<file path="config.mk">
export PLATFORM = ihp-sg13g2
export DESIGN_NAME = rx_frame_parser_flat
export DESIGN_NICKNAME = d
export VERILOG_FILES = /design/src/rtl/rx_frame_parser_if.sv /design/src/rtl/rx_frame_parser.sv /design/src/flat_wrapper.sv
export SDC_FILE = /design/constraint.sdc
export NUM_CORES = 1
export LEC_CHECK = 0
export BUFFER_PORTS_ARGS = -buffer_cell sg13g2_buf_2
export CAP_MARGIN = 40
export CORE_MARGIN = 24
export CORE_UTILIZATION = 45
export DETAILED_ROUTE_END_ITERATION = 12
export PLACE_DENSITY_LB_ADDON = 0.1
export SYNTH_ARGS = -nofsm -noshare
export SYNTH_HDL_FRONTEND = slang
export SYNTH_SLANG_ARGS = --single-unit
</file>
<file path="constraint.sdc">
create_clock -name clock -period 5.2 [get_ports clock]
set_input_delay 0.26 -clock clock [delete_from_list [all_inputs] [get_ports clock]]
set_output_delay 0.26 -clock clock [all_outputs]
set_load 0.01 [all_outputs]
</file>
<file path="src/rtl/rx_frame_parser_if.sv">
// Receive-side bus of rx_frame_parser: word stream in, latched frame fields, start strobe
// and statistics out.
//   master : frame source / reward block side (drives rx_valid, rx_data, done_reward)
//   slave  : parser side (drives rx_ready, en, f* fields, frames_ok, frames_bad)
interface rx_frame_parser_if #(
  parameter int unsigned WORD_WIDTH = 16,
  parameter int unsigned CNT_WIDTH  = 8
);
  logic                  rx_valid;
  logic [WORD_WIDTH-1:0] rx_data;
  logic                  rx_ready;
  logic                  done_reward;
  logic                  en;
  logic [WORD_WIDTH-1:0] fsourceID;
  logic [WORD_WIDTH-1:0] fbatteryStat;
  logic [WORD_WIDTH-1:0] fValue;
  logic [WORD_WIDTH-1:0] fclusterID;
  logic [WORD_WIDTH-1:0] fdestinationID;
  logic [CNT_WIDTH-1:0]  frames_ok;
  logic [CNT_WIDTH-1:0]  frames_bad;

  modport master (
    output rx_valid, rx_data, done_reward,
    input  rx_ready, en, fsourceID, fbatteryStat, fValue, fclusterID, fdestinationID,
    input  frames_ok, frames_bad
  );

  modport slave (
    input  rx_valid, rx_data, done_reward,
    output rx_ready, en, fsourceID, fbatteryStat, fValue, fclusterID, fdestinationID,
    output frames_ok, frames_bad
  );
endinterface

</file>
<file path="src/rtl/rx_frame_parser.sv">
// Word-serial receive front end for the reward datapath. Hunts SYNC_WORD, collects the
// five field words plus an XOR checksum, checks checksum and cluster, then latches the
// fields and pulses en for one cycle. Input is held off until done_reward.
// Ports:
//   clock : system clock, rising edge
//   rst   : asynchronous reset, active-high
//   bus   : rx_frame_parser_if.slave (rx_valid/rx_data/rx_ready handshake, done_reward,
//           en strobe, latched fields, frames_ok/frames_bad saturating counters)
module rx_frame_parser #(
  parameter int unsigned           WORD_WIDTH = 16,
  parameter logic [WORD_WIDTH-1:0] SYNC_WORD  = 16'hA5A5,
  parameter int unsigned           MY_CLUSTER = 1,
  parameter int unsigned           TIMEOUT    = 64,
  parameter int unsigned           CNT_WIDTH  = 8
) (
  input logic              clock,
  input logic              rst,
  rx_frame_parser_if.slave bus
);

  localparam int unsigned           GapW      = $clog2(TIMEOUT);
  localparam logic [GapW-1:0]       GapLast   = GapW'(TIMEOUT - 1);
  localparam logic [WORD_WIDTH-1:0] MyCluster = WORD_WIDTH'(MY_CLUSTER);
  localparam logic [2:0]            ChkIdx    = 3'd5;

  typedef enum logic [2:0] {StHunt, StFields, StCheck, StIssue, StWaitDone} state_e;

  state_e                state_q, state_d;
  logic                  live_q;
  logic [2:0]            idx_q, idx_d;
  logic [WORD_WIDTH-1:0] xor_q, xor_d;
  logic [GapW-1:0]       gap_q, gap_d;
  logic [WORD_WIDTH-1:0] src_sh_q, batt_sh_q, val_sh_q, clu_sh_q, dst_sh_q, chk_q;
  logic [WORD_WIDTH-1:0] src_q, batt_q, val_q, clu_q, dst_q;
  logic [CNT_WIDTH-1:0]  ok_q, bad_q;
  logic                  xfer, frame_pass, ok_inc, bad_inc;
  logic                  rx_ready, en;

  assign xfer       = bus.rx_valid && rx_ready;
  assign frame_pass = (chk_q == xor_q) && (clu_sh_q == MyCluster);

  // State register
  always_ff @(posedge clock or posedge rst) begin
    if (rst) begin
      state_q <= StHunt;
    end else begin
      state_q <= state_d;
    end
  end

  // Next-state logic
  always_comb begin
    state_d = state_q;
    idx_d   = idx_q;
    xor_d   = xor_q;
    gap_d   = gap_q;
    ok_inc  = 1'b0;
    bad_inc = 1'b0;
    unique case (state_q)
      StHunt: begin
        if (xfer && (bus.rx_data == SYNC_WORD)) begin
          state_d = StFields;
          idx_d   = '0;
          xor_d   = '0;
          gap_d   = '0;
        end
      end
      StFields: begin
        if (xfer) begin
          gap_d = '0;
          if (idx_q == ChkIdx) begin
            state_d = StCheck;
          end else begin
            idx_d = idx_q + 3'd1;
            xor_d = xor_q ^ bus.rx_data;
          end
        end else if (gap_q == GapLast) begin
          // This idle cycle is the TIMEOUT-th in a row
          state_d = StHunt;
          bad_inc = 1'b1;
        end else begin
          gap_d = gap_q + GapW'(1);
        end
      end
      StCheck: begin
        if (frame_pass) begin
          state_d = StIssue;
        end else begin
          state_d = StHunt;
          bad_inc = 1'b1;
        end
      end
      StIssue: begin
        // done_reward is not looked at here, so a level left high by the previous
        // frame cannot end this one early
        state_d = StWaitDone;
        ok_inc  = 1'b1;
      end
      StWaitDone: begin
        if (bus.done_reward) begin
          state_d = StHunt;
        end
      end
      default: state_d = StHunt;
    endcase
  end

  // Outputs; live_q keeps rx_ready low until the first edge after reset
  always_comb begin
    rx_ready = live_q && ((state_q == StHunt) || (state_q == StFields));
    en       = (state_q == StIssue);
  end

  // Datapath: shadow fields, latched outputs, counters
  always_ff @(posedge clock or posedge rst) begin
    if (rst) begin
      live_q    <= 1'b0;
      idx_q     <= '0;
      xor_q     <= '0;
      gap_q     <= '0;
      src_sh_q  <= '0;
      batt_sh_q <= '0;
      val_sh_q  <= '0;
      clu_sh_q  <= '0;
      dst_sh_q  <= '0;
      chk_q     <= '0;
      src_q     <= '0;
      batt_q    <= '0;
      val_q     <= '0;
      clu_q     <= '0;
      dst_q     <= '0;
      ok_q      <= '0;
      bad_q     <= '0;
    end else begin
      live_q <= 1'b1;
      idx_q  <= idx_d;
      xor_q  <= xor_d;
      gap_q  <= gap_d;
      if ((state_q == StFields) && xfer) begin
        case (idx_q)
          3'd0:    src_sh_q  <= bus.rx_data;
          3'd1:    batt_sh_q <= bus.rx_data;
          3'd2:    val_sh_q  <= bus.rx_data;
          3'd3:    clu_sh_q  <= bus.rx_data;
          3'd4:    dst_sh_q  <= bus.rx_data;
          3'd5:    chk_q     <= bus.rx_data;
          default: ;
        endcase
      end
      if ((state_q == StCheck) && frame_pass) begin
        src_q  <= src_sh_q;
        batt_q <= batt_sh_q;
        val_q  <= val_sh_q;
        clu_q  <= clu_sh_q;
        dst_q  <= dst_sh_q;
      end
      if (ok_inc && (ok_q != '1)) begin
        ok_q <= ok_q + CNT_WIDTH'(1);
      end
      if (bad_inc && (bad_q != '1)) begin
        bad_q <= bad_q + CNT_WIDTH'(1);
      end
    end
  end

  assign bus.rx_ready       = rx_ready;
  assign bus.en             = en;
  assign bus.fsourceID      = src_q;
  assign bus.fbatteryStat   = batt_q;
  assign bus.fValue         = val_q;
  assign bus.fclusterID     = clu_q;
  assign bus.fdestinationID = dst_q;
  assign bus.frames_ok      = ok_q;
  assign bus.frames_bad     = bad_q;

endmodule

</file>
<file path="src/flat_wrapper.sv">
// flat-port wrapper written by rule: the top's interface ports become plain ports
module rx_frame_parser_flat 
#(
  parameter int unsigned           WORD_WIDTH = 16,
  parameter logic [WORD_WIDTH-1:0] SYNC_WORD  = 16'hA5A5,
  parameter int unsigned           MY_CLUSTER = 1,
  parameter int unsigned           TIMEOUT    = 64,
  parameter int unsigned           CNT_WIDTH  = 8
)
  (clock, rst, bus_rx_valid, bus_rx_data, bus_done_reward, bus_rx_ready, bus_en, bus_fsourceID, bus_fbatteryStat, bus_fValue, bus_fclusterID, bus_fdestinationID, bus_frames_ok, bus_frames_bad);
  rx_frame_parser_if #(.WORD_WIDTH(WORD_WIDTH), .CNT_WIDTH(CNT_WIDTH)) bus_i ();
  input logic clock;
  input logic rst;
  input wire logic [$bits(bus_i.rx_valid)-1:0] bus_rx_valid;
  input wire logic [$bits(bus_i.rx_data)-1:0] bus_rx_data;
  input wire logic [$bits(bus_i.done_reward)-1:0] bus_done_reward;
  output wire logic [$bits(bus_i.rx_ready)-1:0] bus_rx_ready;
  output wire logic [$bits(bus_i.en)-1:0] bus_en;
  output wire logic [$bits(bus_i.fsourceID)-1:0] bus_fsourceID;
  output wire logic [$bits(bus_i.fbatteryStat)-1:0] bus_fbatteryStat;
  output wire logic [$bits(bus_i.fValue)-1:0] bus_fValue;
  output wire logic [$bits(bus_i.fclusterID)-1:0] bus_fclusterID;
  output wire logic [$bits(bus_i.fdestinationID)-1:0] bus_fdestinationID;
  output wire logic [$bits(bus_i.frames_ok)-1:0] bus_frames_ok;
  output wire logic [$bits(bus_i.frames_bad)-1:0] bus_frames_bad;
  assign bus_i.rx_valid = bus_rx_valid;
  assign bus_i.rx_data = bus_rx_data;
  assign bus_i.done_reward = bus_done_reward;
  assign bus_rx_ready = bus_i.rx_ready;
  assign bus_en = bus_i.en;
  assign bus_fsourceID = bus_i.fsourceID;
  assign bus_fbatteryStat = bus_i.fbatteryStat;
  assign bus_fValue = bus_i.fValue;
  assign bus_fclusterID = bus_i.fclusterID;
  assign bus_fdestinationID = bus_i.fdestinationID;
  assign bus_frames_ok = bus_i.frames_ok;
  assign bus_frames_bad = bus_i.frames_bad;
  rx_frame_parser #(.WORD_WIDTH(WORD_WIDTH), .SYNC_WORD(SYNC_WORD), .MY_CLUSTER(MY_CLUSTER), .TIMEOUT(TIMEOUT), .CNT_WIDTH(CNT_WIDTH)) u_core (.clock(clock), .rst(rst), .bus(bus_i));
endmodule
</file>
# Yosys cells after proc, flatten, opt, wreduce, memory -nomap -nowiden
# Index checks and enable logic that the tools add are counted.
[totals] in_bits=20 output_inout_bits=98 ff_bits=221 wordCells=90
[classes] eq_ne=22 addsub=4 n_reduce_logical=21 n_mux=24 bitwise=1
[ops] op="two-way mux 16 bit" count=3
[ops] op="one-hot mux 16 bit (2 select lines)" count=1
[ops] op="two-way mux 3 bit" count=8
[ops] op="two-way mux 6 bit" count=3
[ops] op="adder 8 x 1 -> 8 bit (second input constant)" count=2
[ops] op="equality test 16 x 1 -> 1 bit (second input constant)" count=1
[ops] op="equality test 16 bit" count=1
[ops] op="equality test 16 bit (second input constant)" count=1
[ops] op="inequality test 8 bit (second input constant)" count=2
[ops] op="bitwise XOR 16 bit" count=1
[ops] op="one-hot mux 3 bit (5 select lines)" count=1
[ops] op="equality test 3 x 2 -> 1 bit (second input constant)" count=4
[ops] op="one-hot mux 6 bit (2 select lines)" count=1
[ops] op="AND reduction 2 bit" count=6
[ops] op="equality test 3 bit (second input constant)" count=3
[ops] op="logical AND 1 bit" count=8
[ops] op="AND reduction 4 bit" count=2
[ops] op="adder 6 x 1 -> 6 bit (second input constant)" count=1
[ops] op="equality test 3 x 1 -> 1 bit (second input constant)" count=2
[ops] op="equality test 6 bit (second input constant)" count=1
[ops] op="zero test 3 bit" count=2
[ops] op="one-hot mux 3 bit (2 select lines)" count=1
[ops] op="two-way mux 1 bit" count=4
[ops] op="inequality test 2 x 1 -> 1 bit (second input constant)" count=2
[ops] op="other kinds (10)" count=11

# Longest topological paths before layout
# Gate-level depths: netlist (run 1).
[logic_depth] word_depth=7 ltp_mapped=9

# Worst setup path after synthesis (run 1)
# OpenSTA, ideal clock, no wires.
[synth_path] path_kind="register to register" start="register u_core.clu_sh_q[3]" end="register u_core.val_q[0] (netlist: u_core.bus.fValue[0])" period_less_slack_ns=1.258 n_path_buf=2 stages_incl_launch_ff=9 setup_slack_ns=3.942 setup_ns=0.118 t_arrival_ns=1.140 path_cell_list="dfrbpq_1 or4_1 nor4_2 nand4_1 nor2_2 nand2_2 buf_16 buf_16 mux2_1"
[synth_between] elab_chain_cells=3
[synth_rtl] item="start, declared" line="rx_frame_parser.sv:33" text="logic [WORD_WIDTH-1:0] src_sh_q, batt_sh_q, val_sh_q, clu_sh_q, dst_sh_q, chk_q;"
[synth_rtl] item="start signal, assigned" line="rx_frame_parser.sv:144" text="3'd3: clu_sh_q <= bus.rx_data;"
[synth_rtl] item="equality test 16 x 1 -> 1 bit" line="rx_frame_parser.sv:40" text="assign frame_pass = (chk_q == xor_q) && (clu_sh_q == MyCluster);"
[synth_rtl] item="logical AND 1 bit" line="rx_frame_parser.sv:40"
[synth_rtl] item="logical AND 1 bit" line="rx_frame_parser.sv:150" text="if ((state_q == StCheck) && frame_pass) begin"
[synth_rtl] item="end signal, assigned" line="rx_frame_parser.sv:153" text="val_q <= val_sh_q;"
[synth_rtl] item="end, declared" line="rx_frame_parser.sv:34" text="logic [WORD_WIDTH-1:0] src_q, batt_q, val_q, clu_q, dst_q;"
# No other way between the ends.
# A chain may end at the register's enable or synchronous reset.

# Worst setup path in the final report (run 1)
[layout_path] start="register u_core.clu_sh_q[3]" end="register u_core.val_q[8] (netlist: u_core.bus.fValue[8])"
# The elaborated chain is that of the path after synthesis.

==> impl_metrics.ini, run 1 <==
[status]
outcome = finished, final reports clean

[global_route]
grt_overflow_total = 0
grt_usage = 0.0660
grt_pass1_wl_mm = 44.3
antenna_found_initial = 0
grt_max_degree = 9
grt_pass1_vias = 5958

[pwr]
internal-power_mw = 3.37
ir_drop_v = 0.00417
power.density_mw_per_mm2 = 211
power.switching_mw = 0.626
switching_share = 0.156
combPwrFrac = 0.052
p_seq_frac = 0.615
leakage_nw = 1230
p_clk_frac = 0.333

[clock_tree]
cts_sinks = 221
post-cts-setup-buffers = 0
insertion_delay_ns = 0.30
cts_hold_buffers = 0
cts.clk_slew.worst_paths_ns = 0.03
cts_tree = done
post_cts_resized = 0
clock_path_buffers = 3
root_buffer = buf_8
cts_made_buffers = 33
cts_htree_levels = 2

[detailed_routing]
ant_nets = 0
drtIter0Drc = 174
vias = 5299
metal3_length_mm = 14.2
avgViaCountPerCell = 6.38
dr.pass1.iters = 4
drt-wirelength-per-cell_um = 35.3
drcViolationCount = 0
wl_metal2_mm = 15.0
postRouteWirelength_mm = 29.3
route.metal4.wl_um = 75

[floorplan]
die_w_um = 241
die-area_mm2 = 0.0581
n_tap_cell = 0
die_h_um = 241
core_region_area_mm2 = 0.0365
rows = 50
start_util = 0.460
io_pins = 118

[timing]
rsz0062_at_grt = no
slew_viol_final = 0
finalCritPeriodShare = 0.412
tns_ns = 0
worstMarginPinSlew_ns = 0.425
clock_skew_ns = 0.0152
finalCriticalPeriod_ns = 2.14
hold_viol = 0
max_freq_mhz = 467
setup_viol = 0
max_slew_margin = 0.830
drv_fanout = 0

[synthesis]
synth_compound_area_frac = 0.0172
synth_xor_area_frac = 0.0398
syn-cell-area_mm2 = 0.0168
synth-seq-cells = 221
yosysSeqAreaShare = 0.645
synth_nets = 682
synth.top_cell.area_share = 0.645
ys_types = 35
synth-simple-area-share = 0.0787
yosys_most_used_dff = dfrbpq_1
avgSynthCellArea_um2 = 25.3
syn_inst = 662
synthMuxAreaShare = 0.171
yosys_warnings = 1
synthTopCellsByArea = dfrbpq_1 (65%), mux2_1 (17%), xor2_1 (3.4%), buf_16 (2.2%), nand2_1 (1.3%)
yosysTopAreaCell = dfrbpq_1
synth_comb_area_leader = multiplexers

[placed_design]
dpl.hpwl_mm = 21.7
gp_congestion = 0.539
port_buffers = 117

[final_layout]
areaGrowthSynthToFinish_pct = 13.2
final_cell_mix = dfrbpq_1 (221), mux2_1 (158), buf_2 (117), buf_1 (66), xor2_1 (39)
nFillCells = 1903
multi_input_area_mm2 = 0.00514
final_nets = 851
drive_gt1_frac = 0.194
final-seq-area_mm2 = 0.0108
mostFrequentLayoutCell = dfrbpq_1
post-route-util = 0.521
diodes = 0

[worst_setup_path]
startpoint_type = flip-flop
arrival_ns = 2.32
worstSetupPathType = flip-flop to flip-flop
required_ns = 5.38
endpoint_kind = flip-flop
cp_max_fo = 8

[run]
maxCapViolations = 0

[min_path]
min_path_type = input pin to flip-flop
[power by group through the flow]
stage,logic (mW),clock network [mW],registers (mW)
after CTS,0.210,1.35,2.46
after floorplan,0.160,0,2.49
after detailed placement,0.208,0,2.48
after global placement,0.207,0,2.48
final,0.207,1.33,2.46
after global routing,0.232,1.41,2.47
[cell type report]
type	instances	area share
flip-flops and latches	221	0.570
repair buffers	183	0.0811
inverters	11	0.00315
multi-input cells	380	0.271
clock buffers	34	0.0743
tie cells	1	0.000382
[metrics by stage]
stage / cells / power, mW / cell area [µm²] / hold slack, ns / setup WS [ns]
after floorplan: 662 / 2.65 / 16800 / 0.262 / 0.991
after global placement: 796 / 2.68 / 17600 / 0.263 / 3.11
after detailed placement: 796 / 2.69 / 17600 / 0.266 / 3.05
after CTS: 830 / 4.02 / 19000 / 0.169 / 3.03
after global routing: 830 / 4.11 / 19000 / 0.163 / 2.90
final: 830 / 4.00 / 19000 / 0.184 / 3.06
[final timing paths]
path	from	cells past startpoint	slack, ns	end
setup / recovery	u_core.clu_sh_q[3]	10	3.06	u_core.bus.fValue[8]
hold / removal	bus_done_reward	3	0.18	u_core.state_q[2]
setup reg to reg	u_core.clu_sh_q[3]	10	3.06	u_core.bus.fValue[8]
hold reg to reg	u_core.bus.fclusterID[11]	1	0.27	u_core.bus.fclusterID[11]
max in group asynchronous	rst	8	3.61	u_core.bus.fbatteryStat[7]
min in group asynchronous	rst	2	0.31	u_core.gap_q[2]
[synth_stat cells (7+ instances only)]
| cell type | instances |
|---|---|
| a21oi_1 | 16 |
| and2_1 | 21 |
| buf_1 | 15 |
| buf_16 | 8 |
| buf_2 | 21 |
| dfrbpq_1 | 221 |
| inv_1 | 11 |
| mux2_1 | 158 |
| nand2_1 | 31 |
| nand2b_1 | 10 |
| nand3_1 | 9 |
| nand4_1 | 8 |
| nor2_1 | 30 |
| nor4_1 | 9 |
| o21ai_1 | 10 |
| xnor2_1 | 7 |
| xor2_1 | 39 |
[layer usage]
metal,part of all wire,global-route usage,vias to the layer above
Metal5,0,0,-
Metal4,0.0026,0,0
Metal3,0.48,0.115,23
Metal2,0.51,0.152,2501
Metal1,-,-,2775
[cell families (layout without fill, tap and decap cells)]
| logic type | count (synthesis) | count (layout) |
|---|---|---|
| xor gates and xnor gates | 46 | 46 |
| buffers and inverters | 60 | 228 |
| DFF | 221 | 221 |
| muxes | 158 | 158 |
| and+or+nand+nor | 146 | 146 |
| other | 1 | 1 |
| AOI/OAI and AO/OA | 30 | 30 |
[critical path, cell delays in order (launching register included)]
cell	delay, ns
dfrbpq_1	0.18
or4_1	0.21
nor4_2	0.14
nand4_1	0.28
nor2_2	0.11
nand2_2	0.12
buf_1	0.18
buf_1	0.20
buf_1	0.21
buf_1	0.21
mux2_1	0.17
[state kept, by name, summed over array words and instances, names as in the netlist]
register / flops
u_core.bus.fbatteryStat: 16
u_core.chk_q: 16
u_core.state_q: 3
u_core.dst_sh_q: 16
u_core.bus.frames_bad: 8
u_core.batt_sh_q: 16
u_core.clu_sh_q: 16
u_core.src_sh_q: 16
u_core.bus.fclusterID: 16
u_core.bus.fdestinationID: 16
u_core.gap_q: 6
u_core.bus.fValue: 16
u_core.idx_q: 3
u_core.val_sh_q: 16
u_core.bus.frames_ok: 8
u_core.bus.fsourceID: 16
u_core.live_q: 1
u_core.xor_q: 16
Note: power is estimated with default switching activity, not from simulation.
==> inputs of run 2 (changes only) <==
--- a/config.mk
+++ b/config.mk
@@ -5,6 +5,7 @@
 export SDC_FILE = /design/constraint.sdc
 export NUM_CORES = 1
 export LEC_CHECK = 0
+export ABC_AREA = 1
 export BUFFER_PORTS_ARGS = -buffer_cell sg13g2_buf_2
 export CAP_MARGIN = 40
 export CORE_MARGIN = 24
==> constraint.sdc (replaced) <==
create_clock -name clock -period 1.8 [get_ports clock]
set_input_delay 0.09 -clock clock [delete_from_list [all_inputs] [get_ports clock]]
set_output_delay 0.09 -clock clock [all_outputs]
set_load 0.01 [all_outputs]
==> run 2 against run 1 <==
  * Cell area rose by 3.7%
  * Sequential share of layout area down 2.0 points
  * Sequential power rose to 3.4 times the previous value
  * Critical endpoint is now u_core.bus.fdestinationID[8]
  * Largest cell class unchanged
  * Critical path type unchanged
==> impl_metrics.ini, run 2 <==
[final_layout]
multi_input_area_mm2 = 0.00533
diodes = 0
final_nets = 1072
areaGrowthSynthToFinish_pct = 16.0
final_cell_mix = dfrbpq_1 (221), nand2_1 (185), buf_2 (124), o21ai_1 (118), buf_1 (94)
drive_gt1_frac = 0.179
finalNonFillerCells = 1051
mostFrequentLayoutCell = dfrbpq_1
final-seq-area_mm2 = 0.0108
nFillCells = 1939

[clock_tree]
cts_tree = done
post_cts_resized = 0
root_buffer = buf_8
insertion_delay_ns = 0.30
clock_path_buffers = 3
cts_htree_levels = 2
cts_hold_buffers = 0
post-cts-setup-buffers = 0
cts.clk_slew.worst_paths_ns = 0.03
cts_sinks = 221
cts_made_buffers = 33

[run]
maxCapViolations = 0

[placed_design]
dp.cells = 1017
dpl.hpwl_mm = 23.3
port_buffers = 117
gp_congestion = 0.525

[timing]
clock_skew_ns = 0.0113
max_freq_mhz = 654
finalCritPeriodShare = 0.849
finalCriticalPeriod_ns = 1.53
slew_viol_final = 0
rsz0062_at_grt = no
setup_viol = 0
max_slew_margin = 0.859
hold_viol = 0
worstMarginPinSlew_ns = 0.354
drv_fanout = 0
tns_ns = 0

[detailed_routing]
postRouteWirelength_mm = 31.0
vias = 6233
drcViolationCount = 0
drt-wirelength-per-cell_um = 29.5
ant_nets = 0
dr.pass1.iters = 6
drtIter0Drc = 287
avgViaCountPerCell = 5.93

[global_route]
grt_usage = 0.0694
grt_pass1_wl_mm = 46.8
grt_overflow_total = 0
grt_max_degree = 9
antenna_found_initial = 0
grt_pass1_vias = 6588

[worst_setup_path]
crit_slowest_cell = dfrbpq_1
worstSetupPathType = flip-flop to flip-flop
r2r_cells = 10
path_buf_inv = 2
path_cells = xnor2_1 > nand2_1 > nor2_1 > nand2_1 > nor2_1 > nand2_1 > nor2b_2 > buf_2 > buf_1 > mux2_1
required_ns = 1.97
endpoint_kind = flip-flop
arrival_ns = 1.70
r2r_end = u_core.bus.fdestinationID[8]
cp_max_fo = 8
crit_path_max_incr_delay_ns = 0.21
startpoint_type = flip-flop
r2r_start = u_core.xor_q[13]
path_common_cell = nand2_1
critPathTopFamily = simple AND/OR/NAND/NOR gates
r2r_slack_ns = 0.27

[synthesis]
yosysTopAreaCell = dfrbpq_1
synth-seq-cells = 221
yosys_warnings = 1
synthTopCellsByArea = dfrbpq_1 (64%), nand2_1 (7.9%), mux2_1 (6.8%), o21ai_1 (6.3%), xor2_1 (2.1%)
syn-cell-area_mm2 = 0.0170
ys_types = 30
yosysSeqAreaShare = 0.638
yosys_most_used_dff = dfrbpq_1
synthTopCellsByCount = dfrbpq_1 (221), nand2_1 (185), o21ai_1 (118)
synth.top_cell.area_share = 0.638
synth_nets = 857
avgSynthCellArea_um2 = 20.3
syn_inst = 837
yosysMostFrequentCell = dfrbpq_1

[min_path]
hold_start = bus_done_reward
whs_endpoint = u_core.state_q[2]
min_path_type = input pin to flip-flop
hold_depth = 4

[floorplan]
n_tap_cell = 0
io_pins = 118
rows = 50
die_w_um = 242
die_h_um = 242
start_util = 0.463
core_region_area_mm2 = 0.0367
die-area_mm2 = 0.0587

[pwr]
leakage_nw = 1190
ir_drop_v = 0.0118
power_mw = 13.9
power.density_mw_per_mm2 = 705

[status]
outcome = finished, final reports clean
run 2: worst max path at each step:
stage / depth (start not counted) / start / to / slack (ns)
2_1_floorplan: 1 / rst / u_core.batt_sh_q[0] / 0.53
3_3_place_gp: 10 / u_core.xor_q[15] / u_core.bus.fbatteryStat[10] / 0.28
3_5_place_dp: 10 / u_core.xor_q[8] / u_core.bus.fdestinationID[8] / 0.27
4_1_cts: 10 / u_core.xor_q[15] / u_core.bus.fdestinationID[8] / 0.24
5_1_grt: 9 / u_core.state_q[0] / u_core.bus.frames_bad[1] / 0.11
6_report: 10 / u_core.xor_q[13] / u_core.bus.fdestinationID[8] / 0.27
run 2: kinds of logic after synthesis:
family                 share of synthesized area
buffers and inverters                     0.0481
other                                   0.000427
AND/OR/NAND/NOR                            0.142
XOR/XNOR                                  0.0376
multiplexers                              0.0684
AO/OA/AOI/OAI                             0.0665
flip-flops                                 0.638
run 2: report_power, final:
part	internal (mW)	total, mW	switching [mW]
registers	8.00	8.44	0.440
logic	0.691	1.59	0.904
clock network	2.49	3.84	1.35
run 2: per-stage QoR:
stage / util / hold slack, ns / instance area, µm² / worst slack (ns)
4_1_cts: 0.537 / 0.00315 / 19700 / 0.245
3_5_place_dp: 0.499 / 0.266 / 18300 / 0.269
5_1_grt: 0.537 / 0.00542 / 19700 / 0.109
6_report: 0.537 / 0.0194 / 19700 / 0.271
2_1_floorplan: - / 0.231 / 17000 / 0.531
3_3_place_gp: 0.499 / 0.265 / 18300 / 0.283
run 2: area by class of cell:
type / instances / share of cell area
Sequential cell: 221 / 0.550
Multi-Input combinational cell: 532 / 0.271
Timing Repair Buffer: 221 / 0.0944
Clock buffer: 34 / 0.0717
Inverter: 42 / 0.0130
Tie cell: 1 / 0.000369
run 2: worst reg2reg max path, stage by stage (launching register included):
cell      delay (ns)
dfrbpq_1        0.21
xnor2_1         0.10
nand2_1         0.11
nor2_1          0.09
nand2_1         0.06
nor2_1          0.06
nand2_1         0.10
nor2b_2         0.11
buf_2           0.19
buf_1           0.19
mux2_1          0.19
run 2: per-layer routing:
metal / vias up / track usage / routed length [µm] / share of wire
Metal5: - / 0 / 0 / 0
Metal4: 0 / 0.000297 / 229 / 0.0074
Metal3: 49 / 0.120 / 14900 / 0.48
Metal1: 3343 / - / - / -
Metal2: 2841 / 0.162 / 15900 / 0.51
